**config.mk**
```make
export PLATFORM = ihp-sg13g2
export DESIGN_NAME = inccomp_multi_flat
export DESIGN_NICKNAME = d
export VERILOG_FILES = /design/src/rtl/inccomp_pkg.sv /design/src/rtl/inccomp_multi_if.sv /design/src/rtl/inccomp_ch.sv /design/src/rtl/inccomp_multi.sv /design/src/flat_wrapper.sv
export SDC_FILE = /design/constraint.sdc
export NUM_CORES = 1
export LEC_CHECK = 0
export BUFFER_PORTS_ARGS = -buffer_cell sg13g2_buf_2
export CORE_MARGIN = 18
export CORE_UTILIZATION = 45
export CTS_CLUSTER_DIAMETER = 40
export DETAILED_ROUTE_END_ITERATION = 10
export GPL_TIMING_DRIVEN = 1
export PLACE_DENSITY = 0.65
export SETUP_SLACK_MARGIN = 0.2
export SYNTH_ARGS = -nofsm -noshare
export SYNTH_HDL_FRONTEND = slang
export SYNTH_HIERARCHICAL = 1
export SYNTH_SLANG_ARGS = --single-unit
```
**constraint.sdc**
```tcl
create_clock -name ck -period 3.8 [get_ports ck]
set_clock_uncertainty 0.05 [all_clocks]
set_input_delay 0.95 -clock ck [delete_from_list [all_inputs] [get_ports ck]]
set_output_delay 0.95 -clock ck [all_outputs]
set_load 0.05 [all_outputs]
```
**src/rtl/inccomp_pkg.sv**
```systemverilog
// inccomp_pkg: shared lead-state enum, select-width helper and reset constants.
package inccomp_pkg;
  typedef enum logic [1:0] {TIE = 2'd0, LEAD_A = 2'd1, LEAD_B = 2'd2} lead_t;
  localparam logic RST_EQ = 1'b1;
  localparam lead_t RST_LEAD = TIE;
  function automatic int sel_w(input int n);
    return (n > 2) ? $clog2(n) : 1;
  endfunction
endpackage

```
**src/rtl/inccomp_multi_if.sv**
```systemverilog
// inccomp_multi_if: strobe/select inputs and compare/status outputs of inccomp_multi.
interface inccomp_multi_if import inccomp_pkg::*; #(parameter int W = 8, parameter int NCH = 2);
  localparam int SW = sel_w(NCH);
  logic clr;
  logic [NCH-1:0] inc;
  logic [SW-1:0] sel_a;
  logic [SW-1:0] sel_b;
  logic [W-1:0] C;
  logic a_gt_b;
  logic a_lt_b;
  logic a_eq_b;
  logic lead_chg;
  logic [NCH-1:0] ovf;
  modport master (output clr, inc, sel_a, sel_b, input C, a_gt_b, a_lt_b, a_eq_b, lead_chg, ovf);
  modport slave (input clr, inc, sel_a, sel_b, output C, a_gt_b, a_lt_b, a_eq_b, lead_chg, ovf);
endinterface

```
**src/rtl/inccomp_ch.sv**
```systemverilog
// inccomp_ch: one event counter with sticky ovf; INCCOMP_SAT_EN selects saturate instead of wrap.
module inccomp_ch #(
  parameter int W = 8,
  parameter int STEP = 1
) (
  input  logic ck,
  input  logic rst,
  input  logic clr,
  input  logic inc,
  output logic [W-1:0] cnt,
  output logic ovf
);
  logic [W-1:0] cnt_q, cnt_d;
  logic ovf_q, ovf_d;
  logic [W:0] sum;
  always_comb begin
    sum = {1'b0, cnt_q} + (W+1)'(STEP);
`ifdef INCCOMP_SAT_EN
    cnt_d = clr ? '0 : !inc ? cnt_q : sum[W] ? '1 : sum[W-1:0];
`else
    cnt_d = clr ? '0 : inc ? sum[W-1:0] : cnt_q;
`endif
    ovf_d = !clr && (ovf_q || (inc && sum[W]));
  end
  always_ff @(posedge ck or negedge rst) begin
    if (!rst) begin
      cnt_q <= '0;
      ovf_q <= 1'b0;
    end else begin
      cnt_q <= cnt_d;
      ovf_q <= ovf_d;
    end
  end
  assign cnt = cnt_q;
  assign ovf = ovf_q;
endmodule

```
**src/rtl/inccomp_multi.sv**
```systemverilog
// inccomp_multi: NCH event counters, two selected channels compared with registered |A-B|, flags and lead FSM.
// Build with INCCOMP_SAT_EN defined for saturating counters.
module inccomp_multi import inccomp_pkg::*; #(
  parameter int W = 8,
  parameter int NCH = 2,
  parameter int STEP = 1
) (
  input  logic ck,
  input  logic rst,
  inccomp_multi_if.slave bus
);
  localparam int SW = sel_w(NCH);
  logic [W-1:0] cnt [NCH];
  logic [NCH-1:0] ovf;
  logic [SW-1:0] sa, sb, sa_q, sb_q;
  logic [W-1:0] a, b, c_q, c_d;
  logic [W:0] diff;
  logic gt_q, lt_q, eq_q, gt_d, lt_d, eq_d, lc_q, lc_d, hold;
  lead_t state_q, state_d, mem_q, mem_d, nxt, ldr;
  for (genvar i = 0; i < NCH; i++) begin : g_ch
    inccomp_ch #(.W(W), .STEP(STEP)) u_ch (
      .ck(ck), .rst(rst), .clr(bus.clr), .inc(bus.inc[i]), .cnt(cnt[i]), .ovf(ovf[i])
    );
  end
  always_comb begin
    sa = (32'(bus.sel_a) < NCH) ? bus.sel_a : '0;
    sb = (32'(bus.sel_b) < NCH) ? bus.sel_b : '0;
    a = cnt[sa];
    b = cnt[sb];
    diff = {1'b0, a} - {1'b0, b};
    lt_d = !bus.clr && diff[W];
    eq_d = bus.clr || diff == '0;
    gt_d = !lt_d && !eq_d;
    c_d = bus.clr ? '0 : diff[W] ? b - a : a - b;
    // Leader survives a TIE in mem_q; any select change or equal selects wipe it.
    hold = bus.clr || sa != sa_q || sb != sb_q || sa == sb;
    nxt = gt_q ? LEAD_A : lt_q ? LEAD_B : TIE;
    ldr = (state_q != TIE) ? state_q : mem_q;
    state_d = hold ? TIE : nxt;
    mem_d = hold ? TIE : (nxt != TIE) ? nxt : ldr;
    lc_d = !hold && nxt != TIE && ldr != TIE && nxt != ldr;
  end
  always_ff @(posedge ck or negedge rst) begin
    if (!rst) begin
      c_q <= '0;
      gt_q <= 1'b0;
      lt_q <= 1'b0;
      eq_q <= RST_EQ;
      lc_q <= 1'b0;
      state_q <= RST_LEAD;
      mem_q <= RST_LEAD;
      sa_q <= '0;
      sb_q <= '0;
    end else begin
      c_q <= c_d;
      gt_q <= gt_d;
      lt_q <= lt_d;
      eq_q <= eq_d;
      lc_q <= lc_d;
      state_q <= state_d;
      mem_q <= mem_d;
      sa_q <= sa;
      sb_q <= sb;
    end
  end
  assign bus.C = c_q;
  assign bus.a_gt_b = gt_q;
  assign bus.a_lt_b = lt_q;
  assign bus.a_eq_b = eq_q;
  assign bus.lead_chg = lc_q;
  assign bus.ovf = ovf;
endmodule

```
**src/flat_wrapper.sv**
```systemverilog
// flat-port wrapper written by rule: the top's interface ports become plain ports
module inccomp_multi_flat import inccomp_pkg::*;
#(
  parameter int W = 8,
  parameter int NCH = 2,
  parameter int STEP = 1
)
  (ck, rst, bus_clr, bus_inc, bus_sel_a, bus_sel_b, bus_C, bus_a_gt_b, bus_a_lt_b, bus_a_eq_b, bus_lead_chg, bus_ovf);
  inccomp_multi_if #(.W(W), .NCH(NCH)) bus_i ();
  input  logic ck;
  input  logic rst;
  input wire logic [$bits(bus_i.clr)-1:0] bus_clr;
  input wire logic [$bits(bus_i.inc)-1:0] bus_inc;
  input wire logic [$bits(bus_i.sel_a)-1:0] bus_sel_a;
  input wire logic [$bits(bus_i.sel_b)-1:0] bus_sel_b;
  output wire logic [$bits(bus_i.C)-1:0] bus_C;
  output wire logic [$bits(bus_i.a_gt_b)-1:0] bus_a_gt_b;
  output wire logic [$bits(bus_i.a_lt_b)-1:0] bus_a_lt_b;
  output wire logic [$bits(bus_i.a_eq_b)-1:0] bus_a_eq_b;
  output wire logic [$bits(bus_i.lead_chg)-1:0] bus_lead_chg;
  output wire logic [$bits(bus_i.ovf)-1:0] bus_ovf;
  assign bus_i.clr = bus_clr;
  assign bus_i.inc = bus_inc;
  assign bus_i.sel_a = bus_sel_a;
  assign bus_i.sel_b = bus_sel_b;
  assign bus_C = bus_i.C;
  assign bus_a_gt_b = bus_i.a_gt_b;
  assign bus_a_lt_b = bus_i.a_lt_b;
  assign bus_a_eq_b = bus_i.a_eq_b;
  assign bus_lead_chg = bus_i.lead_chg;
  assign bus_ovf = bus_i.ovf;
  inccomp_multi #(.W(W), .NCH(NCH), .STEP(STEP)) u_core (.ck(ck), .rst(rst), .bus(bus_i));
endmodule
```
# Yosys cells after proc, flatten, opt, wreduce, memory -nomap -nowiden

Index checks and enable logic that the tools add are counted.
W data, S select, Z words.

$add $sub $neg: 5
$lt $le $gt $ge: 2
Eq/ne operators: 4
Multiplexer cells: 18
Bitwise operators: 2
Reductions and logical operators: 25

Operators by type and width:

| cell                  | number |
|---|---|
| $mux W8               | 12 |
| $add A8 B1 Y9 const B | 2 |
| $sub A8 B8 Y8         | 2 |
| $mux W2               | 6 |
| $reduce_bool A2 Y1    | 5 |
| $logic_and A1 B1 Y1   | 9 |
| $logic_not A9 Y1      | 1 |
| $sub A8 B8 Y9         | 1 |
| $logic_or A1 B1 Y1    | 6 |
| $ge A2 B2 Y1 const B  | 2 |
| $logic_not A1 Y1      | 4 |
| $not A1 Y2            | 2 |
| $ne A1 B1 Y1          | 2 |
| $ne A2 B2 Y1          | 1 |
| $eq A1 B1 Y1          | 1 |

Flip-flop bits (word level): 36
Word-level logic and storage cells: 69

# Depth between registers and ports, before layout

Gate-level depths: netlist of run 1.

Word-level depth: 9
Mapped depth: 10

# By module

The synthesis of run 1 kept the hierarchy.

By module, submodules not included:

| module        | times used | cells each | area each (sq um) | sequential area each (sq um) |
|---|---|---|---|---|
| inccomp_multi | 1          | 253        | 3196.5            | 881.8 |
| inccomp_ch    | 2          | 41         | 780.2             | 440.9 |

# Worst setup path after synthesis of run 1

No wires, ideal clock.

Kind: input-to-reg
Start point: input port bus_sel_a
End point: register u_core.c_q[4] (netlist: u_core/bus.C[4])
Setup time: 0.118 ns
Data arrival time: 2.119 ns
Data required time: 3.632 ns
Path slack: 1.513 ns
Stages: 8
Buffers on the path: 1
Cells stage by stage: buf_16 -> xnor2_1 -> a21o_2 -> nand4_1 -> and3_1 -> nor2_2 -> mux2_1 -> mux2_1

Longest elaborated chain between the ends: 7
Elaborated cells between the ends (all ways): 9

Ends and longest elaborated chain:

| item                                            | line                                     | RTL |
|---|---|---|
| start, declared                                 | flat_wrapper.sv:14                       | `input wire logic [$bits(bus_i.sel_a)-1:0] bus_sel_a;` |
| $not A1 Y2 (implied by the code) (*)            | inccomp_multi.sv:28                      | `a = cnt[sa];` |
| $mux W8 (implied by the code) (*) (3 in series) | inccomp_multi.sv:28                      |  |
| $sub A8 B8 Y8 or $sub A8 B8 Y9 (tied branches)  | inccomp_multi.sv:34, inccomp_multi.sv:30 |  |
| $mux W8 (*) (2 in series)                       | inccomp_multi.sv:34                      | `c_d = bus.clr ? '0 : diff[W] ? b - a : a - b;` |
| net u_core.c_d[4]                               | inccomp_multi.sv:16                      | `logic [W-1:0] a, b, c_q, c_d;` |
| end signal, assigned                            | inccomp_multi.sv:45                      | `c_q <= '0;` |
| end signal, assigned                            | inccomp_multi.sv:55                      | `c_q <= c_d;` |
| end, declared                                   | inccomp_multi.sv:16                      |  |

The timed path passes the listed nets; every way through them passes the cells marked *. The select of a mux whose other input is x is not followed.
A chain may end at the register's enable or synchronous reset.

# Worst setup path in the final report of run 1

Start point: input port bus_sel_a
End point: register u_core.c_q[7] (netlist: u_core/bus.C[7])

The elaborated chain is that of the path after synthesis.

==> summary by stage, run 1 <==
STA
The post-route clock period utilization is 0.721. The final-layout setup total negative slack is 0 ns. The transition time at the pin with the least slew margin is between 0.3 and 0.4 ns. For this run, the top clock speed supported by timing is between 300 and 400 MHz.

Setup repair after global routing left no endpoint under its margin. The number of hold violations in the final report is 0. The number of pins with negative max-slew slack in the final report is 0. The count of final setup violators is 0. The clock period could shrink to around 2.7 ns. In the post-route analysis, the smallest setup slack over all paths is 1.06 ns. The number of max-fanout violations in the final report is 0.

The worst pin sits at a relative slew slack of 0.847. The worst hold slack after final layout is ~0.24 ns.

Global route
Entering global routing, the biggest net connects 9 pins. The fraction of Metal3 tracks used by global routing is 0.0969. The combined global-route utilization of all metal layers is 0.0631.

The first global-routing pass estimated around 14 mm of wire. The number of global-route vias before repair is ~2500. The most crowded layer after global routing is Metal2. After global routing the overflow that remains totals 0. For this run, global-route usage on Metal2 was measured as 0.164. The number of antenna violations at the first check in global routing was 0. In the global route stage, Metal4 resource usage came out at 0.

Synthesis
The cell area after synthesis is approximately 4800 um2. For this run, the number of Yosys warnings is 6. The number of nets in the synthesized netlist is approximately 340. The number of cells produced by synthesis is ~340. The share of synthesized area in the top cell type comes to 0.371.

The average instance in the mapped netlist occupies roughly 14 um2. Of the synthesized area, sequential elements account for 0.371. The count of different cell masters after synthesis is 34. The count of state elements after synthesis is 36. In the post-synthesis netlist, the biggest area contributors are sg13g2_dfrbpq_1, sg13g2_mux2_1, sg13g2_o21ai_1. The biggest area contributor in the post-synthesis netlist is sg13g2_dfrbpq_1.

Final layout
After the flow finishes, the layout carries non-filler instances totaling 382. Summing all flip-flop and latch instances after layout gives 1760 um2. The share of the core filled with cells in the final layout is 0.510.

The number of filler cells placed in the layout is a little over 600. The repair_antennas step left the layout with diodes totalling 0. The fraction of layout instances using a drive strength above 1 is 0.0916. The number of nets in the final layout is between 300 and 400.

The multi-input combinational cells in the finished layout cover a total of approximately 2700 um2. The layout overhead on the synthesized area is 7.78%.

Placed design
In this run, placement finished with an instance count of 369. The number of I/O port buffers is 20. The post-placement setup slack is 0.875 ns. At the end of routability-driven placement, the weighted congestion stood at 0.460.

The HPWL after detailed placement is approximately 6.5 mm.

Drt
The DRC violation count after routing is 0. After detailed routing, the average wire length per cell comes to 21.6 um. In this run the remaining antenna-violating nets after routing total 0. For this block, the via count after detailed routing is roughly 2400. The routed wire length is ~8.2 mm. Using the TritonRoute via totals, the vias-per-cell ratio works out to about 6.3.

The count of TritonRoute iterations in the first routing pass is 4. The first-iteration detailed-routing DRC count is approximately 160.

Die
The count of inserted tapcells is 0. The die is ~140 um tall. The die covers 19300 um2. The floorplan has 26 rows. The number of top-level design ports is 21.

The die span in x is approximately 140 um. The area of the placeable core is ~10000 um2. The initial cell density of the core is 0.473.

Clocking
In this run the post-CTS setup repair buffer count came out at 0. TritonCTS created 9 clock buffers. The master cell of the clock root buffer is sg13g2_buf_4. The post-cts hold buffer count is 0. TritonCTS built the clock tree. The total number of H-tree levels is 3. The longest clock path from root to sink contains 2 buffers.

After clock tree synthesis, the clock-pin slew on the worst setup and hold paths is roughly 0.040 ns. Counting every sink on the clock net gives 36. The insertion delay of the later-clocked pin in the worst-skew pair is approximately 0.22 ns.

Post-CTS repair changed the size of 0 cells.

Flow run
Max-cap violations in this run came to 0.

Worst setup path
For this run, the slowest stage of the critical path takes ~0.35 ns. The required time at the worst-slack endpoint is about 3.8 ns. Traced cell by cell, the critical path runs through buf_2, buf_1, nor2b_1, a22oi_1, inv_1, a221oi_1, a21oi_1, nor2_2, buf_1, or4_2, o21ai_1.

The worst reg2reg path endpoint is u_core/bus.C[1]. The type of the setup path with the least slack is in -> reg. The cell with the most instances on the worst path is sg13g2_buf_1.

The startpoint identified for the worst register-to-register timing path is u_core/g_ch[0].u_ch/cnt[3]. The end point of the critical path is u_core/bus.C[7]. The slack of the worst reg-to-reg path is 1.92 ns. The type of element launching the critical path is a primary input. The critical path startpoint is bus_sel_a. The cell at the slowest stage of the critical path is sg13g2_nor2b_1. For the worst flop-to-flop path, the logic depth is 9. The maximum fanout count along the critical path is 8. The type of element capturing the critical path is a flip-flop. The worst path arrival time is 2.78 ns.

Power and ir drop
The worst-case IR drop observed on VDD is around 1.5 mV. The power per cell area is 166 nW/um2. The standby leakage power is 324 nW.

Worst hold path
The class of the tightest hold or removal check is reg -> reg.

Run status
The flow ran to the end, and the final reports show no timing, DRC or antenna violations.
routing by layer:
metal | part of all wire | up-vias | routed length (um)
Metal2 | 0.51 | 1066 | 4240
Metal1 | - | 1275 | -
Metal5 | 0.0032 | - | 26
Metal3 | 0.44 | 57 | 3650
Metal4 | 0.041 | 3 | 337
metrics by stage:
stage	area [um2]	total power [W]
floorplan	4760	0.000645
global placement	4980	0.000677
detailed placement	4980	0.000679
CTS	5130	0.000859
global route	5130	0.000890
finish	5130	0.000850
cells in the mapped netlist, drive strengths merged:
library cell and n:
or4 3, nand4 1, and4 3, and3 8
nor2b 25, a21oi 21, nor4 3, a221oi 6
o21ai 33, nor3 7, nor2 38, nand3 9
buf 11, nand2 30, dfrbpq 36, a21o 6
nand3b 1, nand2b 16, inv 19, xnor2 8
or2 5, and2 5, mux2 18, a22oi 12
xor2 11
cell usage in the layout, fill, tap and decap left out, drive strengths merged:
master and n:
mux2 18, and4 3, nand3 9, or2 5
dfrbpq 36, and3 8, a22oi 12, nor2b 25
nand2 30, a21o 6, nand3b 1, nor2 38
inv 23, nor3 7, a221oi 6, xnor2 8
buf 54, and2 5, a21oi 21, nor4 3
nand2b 16, o21ai 33, xor2 11, nand4 1
or4 3
power breakdown:
group	switching, W	total (W)	internal (W)
Combinational	0.0000801	0.000132	0.0000514
Sequential	0.00000800	0.000542	0.000534
Clock	0.0000867	0.000177	0.0000898
state kept, by name, summed over array words and instances, names as in the netlist:
| register | count |
|---|---|
| u_core/bus.C | 8 |
| u_core/bus.a_eq_b | 1 |
| u_core/bus.a_gt_b | 1 |
| u_core/bus.a_lt_b | 1 |
| u_core/bus.lead_chg | 1 |
| u_core/g_ch.u_ch/cnt | 16 |
| u_core/g_ch.u_ch/ovf | 2 |
| u_core/mem_q | 2 |
| u_core/sa_q | 1 |
| u_core/sb_q | 1 |
| u_core/state_q | 2 |
logic make-up (layout without fill, tap and decap cells):
family	count (synthesis)	count (layout)	synth area share
and+or+nand+nor	154	154	0.285
AOI/OAI and AO/OA	78	78	0.165
DFF	36	36	0.371
buffers and inverters	30	77	0.0523
xor gates and xnor gates	19	19	0.0580
muxes	18	18	0.0687
how the worst min path moves through the flow:
stage,startpoint,to,cells past startpoint
floorplan,u_core/g_ch[0].u_ch/cnt[7],u_core/g_ch[0].u_ch/ovf,2
global placement,u_core/g_ch[1].u_ch/ovf,u_core/g_ch[1].u_ch/ovf,2
detailed placement,u_core/g_ch[1].u_ch/ovf,u_core/g_ch[1].u_ch/ovf,2
CTS,u_core/g_ch[1].u_ch/ovf,u_core/g_ch[1].u_ch/ovf,2
global route,u_core/g_ch[1].u_ch/ovf,u_core/g_ch[1].u_ch/ovf,2
finish,u_core/g_ch[1].u_ch/ovf,u_core/g_ch[1].u_ch/ovf,2
worst max-delay path: cells and delay by family:
family                 cells  cell delay, ns
buffers and inverters      4            0.54
AOI/OAI and AO/OA          4            0.61
and+or+nand+nor            3            0.69
cell type report:
type,instances,share of cell area
Timing Repair Buffer,45,0.0708
Multi-Input combinational cell,269,0.535
Clock buffer,9,0.0255
Inverter,19,0.0202
Sequential cell,36,0.344
Clock inverter,4,0.00425
Note: power is estimated with default switching activity, not from simulation.
==> inputs of run 2 (changes only) <==
--- a/config.mk
+++ b/config.mk
@@ -5,13 +5,14 @@
 export SDC_FILE = /design/constraint.sdc
 export NUM_CORES = 1
 export LEC_CHECK = 0
+export ABC_AREA = 1
 export BUFFER_PORTS_ARGS = -buffer_cell sg13g2_buf_2
 export CORE_MARGIN = 18
 export CORE_UTILIZATION = 45
 export CTS_CLUSTER_DIAMETER = 40
 export DETAILED_ROUTE_END_ITERATION = 10
 export GPL_TIMING_DRIVEN = 1
-export PLACE_DENSITY = 0.65
+export PLACE_DENSITY = 0.66
 export SETUP_SLACK_MARGIN = 0.2
 export SYNTH_ARGS = -nofsm -noshare
 export SYNTH_HDL_FRONTEND = slang
==> constraint.sdc (replaced) <==
create_clock -name ck -period 2.6 [get_ports ck]
set_clock_uncertainty 0.05 [all_clocks]
set_input_delay 0.65 -clock ck [delete_from_list [all_inputs] [get_ports ck]]
set_output_delay 0.65 -clock ck [all_outputs]
set_load 0.05 [all_outputs]
==> summary by stage, run 2 <==
Run status
The flow ran to the end, and the final reports show no timing, DRC or antenna violations.

STA
The number of max-fanout violations in the final report came to 0 (unchanged). The timing-limited maximum frequency is 507 MHz. The post-route clock period utilization is 0.758. The final-layout setup total negative slack was 0 ns (unchanged).

The number of hold violations in the final report is 0 (unchanged). Setup repair after global routing left no endpoint under its margin. The worst-case headroom to the max-slew limit is 0.907 (+0.0595). The count of final setup violators is 0 (unchanged). The number of pins with negative max-slew slack in the final report is 0 (unchanged).

The smallest clock period supported by the final layout is computed as between 1.5 and 2 ns. The transition time at the pin with the least slew margin is 0.234 ns (-0.149 ns).

Clocking
The master cell of the clock root buffer is sg13g2_buf_4. The total number of H-tree levels is 3 (unchanged). The insertion delay of the later-clocked pin in the worst-skew pair is 0.23 ns (about the same). The post-cts hold buffer count is 0 (unchanged). The CTS clock-pin slew for the worst setup and hold paths came to 0.04 ns (about the same).

The post-CTS resize count is 0 (unchanged). The number of buffers on the longest clock path came to 2 (unchanged). TritonCTS built the clock tree. The number of post-CTS setup repair buffers is 0 (unchanged). The CTS buffer count is 9 (unchanged). The sink count of the clock tree was 36 (unchanged).

Global route
The total grt overflow came to 0 (unchanged). The number of global-route vias before repair came to 2031 (-17%). The combined global-route utilization of all metal layers came to 0.0581 (-0.00498).

The global-route wire length before repair is 11.4 mm (-19%). The number of antenna violations at the first check in global routing is 0 (unchanged). The largest net degree at the start of global routing came to 9 (unchanged).

Synthesis
The number of cells produced by synthesis is 308 (-8.1%). Counting instances in the post-synthesis netlist gives the leading cell types as sg13g2_nand2_1, sg13g2_inv_1, sg13g2_nor2_1. The sequential element share of the synthesized area is 0.423 (+0.0524). The area fraction of the dominant cell type after synthesis is 0.423 (+0.0524).

The cell type with the highest aggregate area in the netlist is sg13g2_dfrbpq_1. The count of different cell masters after synthesis came to 27 (-21%). In the post-synthesis netlist, the biggest area contributors are sg13g2_dfrbpq_1, sg13g2_nand2_1, sg13g2_nor2_1. The count of state elements after synthesis came to 36 (unchanged). The total of warnings raised by yosys is 6 (unchanged). The total nets after synthesis came to 315 (-7.9%). The cell area after synthesis is 4170 um2 (-12%).

The most used flip-flop cell after synthesis is sg13g2_dfrbpq_1. The mean instance size in the synthesized netlist was 13.5 um2 (-4.7%). The leading cell type by number of instances after synthesis is sg13g2_nand2_1.

Worst setup path
The worst setup path is of the in -> reg kind. STA classifies the critical path endpoint as a flip-flop. The worst path arrival time came to 2.05 ns (-0.73 ns). The worst setup path is launched from a primary input. The required time at the worst-slack endpoint is 2.68 ns (-1.16 ns). The maximum fanout count along the critical path was 8 (unchanged).

Die
The area of the placeable core came to 9030 um2 (-10%). The number of top-level design ports is 21 (unchanged). The die span in x was 132 um (-4.7%). The area of the die came to 17500 um2 (-9.3%).

The count of inserted tapcells was 0 (unchanged). The height of the die is 132 um (-4.7%). The number of placement rows is 25 (-3.8%).

The initial cell density of the core is 0.462 (-0.0117).

Drt
The routed wirelength normalized by instance count is 19.2 um (-11%). The DRC violation count after routing came to 0 (unchanged). The count of TritonRoute iterations in the first routing pass is 4 (unchanged). The total number of vias came to 1937 (-19%).

The detail-routed via count per cell came to 5.55 (-12%). The first-iteration detailed-routing DRC count is 77 (-51%). The routed wire length was 6.69 mm (-19%). The remaining antenna violation count is 0 (unchanged).

Final layout
The area growth from synthesis to layout is 8.23%. The final design area excluding fillers came to 4510 um2 (-12%). The fraction of layout instances using a drive strength above 1 is 0.212 (+0.120). The flip-flop count of the largest register, all copies and words added is 16 (unchanged). The top cell types in the final layout, fill and taps aside, are sg13g2_inv_1, sg13g2_nand2_1, sg13g2_nor2_1. The number of nets in the final layout was 354 (-8.5%).

The filler-free cell count of the finished design came to 349 (-8.6%). The diode insertion count for antenna repair is 0 (unchanged).

Power and ir drop
The net switching share of the total power is 0.219 (+0.0131). The standby leakage power came to 297 nW (-8.5%). The share of total power in the clock network is 0.210 (+0.002). The design internal power is 0.000981 W (+45%). The combinational cell fraction of total power is 0.159 (+0.004). The power per cell area is 278 nW/um2 (+68%).

The worst vdd rail ir drop came to 3.22 mV (+110%). The switching component of the power is 0.000275 W (+57%). The portion of total power attributed to sequential cells is 0.631 (-0.006).

Placed design
The instance area at placement is 4360 um2 (-12%). The HPWL after detailed placement was 5.30 mm (-19%). The number of placed instances with taps included is 336 (-8.9%). The number of I/O port buffers came to 20 (unchanged).

The final weighted congestion in routability-driven placement is 0.465 (+1.0%).

Flow run
The number of violations of the max-capacitance limit is 0 (unchanged).

Worst hold path
The class of the tightest hold or removal check is reg -> reg.
-- run 2: final cells by class --
class | count | area, um2
multi-input combinational | 220 | 2050
clock inverter | 4 | 21.8
fill | 562 | 4520
timing repair buffer | 32 | 269
inverter | 48 | 276
sequential | 36 | 1760
clock buffer | 9 | 131
-- run 2: critical path, stage by stage --
cell            delay (ns)
sg13g2_buf_2          0.07
sg13g2_buf_1          0.17
sg13g2_nand2_1        0.11
sg13g2_inv_1          0.05
sg13g2_nor2_1         0.04
sg13g2_nand2_2        0.05
sg13g2_nand2_2        0.10
sg13g2_nor2_2         0.07
sg13g2_nand2_1        0.07
sg13g2_nand2_2        0.05
sg13g2_nand2_2        0.05
sg13g2_nand3_1        0.05
sg13g2_nand2_2        0.06
sg13g2_nand2_2        0.05
sg13g2_buf_1          0.16
sg13g2_nand2_2        0.08
sg13g2_nand2_2        0.04
sg13g2_nand2_1        0.05
sg13g2_nor2b_2        0.08
-- run 2: final timing paths --
path / to / start / slack (ns) / cells past startpoint
min in group asynchronous: u_core/g_ch[1].u_ch/cnt[1] / rst / 0.61 / 1
max in group asynchronous: u_core/bus.C[2] / rst / 1.34 / 3
hold reg to reg: u_core/g_ch[1].u_ch/ovf / u_core/g_ch[1].u_ch/ovf / 0.25 / 2
setup / recovery: u_core/bus.C[1] / bus_sel_b / 0.63 / 19
setup reg to reg: u_core/bus.C[1] / u_core/g_ch[0].u_ch/cnt[1] / 1.05 / 16
hold / removal: u_core/g_ch[1].u_ch/ovf / u_core/g_ch[1].u_ch/ovf / 0.25 / 2
-- run 2: layer usage --
layer   share of wire  track usage  routed length [um]  up-vias
Metal3           0.43       0.0875                2910       18
Metal1              -            -                   -     1082
Metal5              0            0                   0        -
Metal4          0.011            0                  73        0
Metal2           0.55        0.154                3710      837
-- run 2: through the flow --
stage	total power, W	setup WS [ns]	hold slack (ns)	util
6_report	0.00126	0.630	0.251	0.500
5_1_grt	0.00131	0.464	0.268	0.500
4_1_cts	0.00127	0.629	0.252	0.500
3_5_place_dp	0.00100	0.371	0.241	0.483
3_3_place_gp	0.00100	0.427	0.233	0.483
2_1_floorplan	0.000952	0.836	0.232	-
-- run 2: cells by family (layout without fill, tap and decap cells) --
family                    count (synthesis)  in the layout  synth area share
and+or+nand+nor                         160            160             0.339
DFF                                      36             36             0.423
xor gates and xnor gates                 11             11            0.0383
AOI/OAI and AO/OA                        48             48             0.110
buffers and inverters                    52             93            0.0849
muxes                                     1              1           0.00435
-- run 2: power by group through the flow --
| stage | registers, W | clock network, W | logic (W) |
|---|---|---|---|
| final | 0.000792 | 0.000264 | 0.000200 |
| after global routing | 0.000793 | 0.000295 | 0.000223 |
| after CTS | 0.000792 | 0.000274 | 0.000202 |
| after detailed placement | 0.000801 | 0 | 0.000202 |
| after global placement | 0.000801 | 0 | 0.000200 |
| after floorplan | 0.000835 | 0 | 0.000117 |
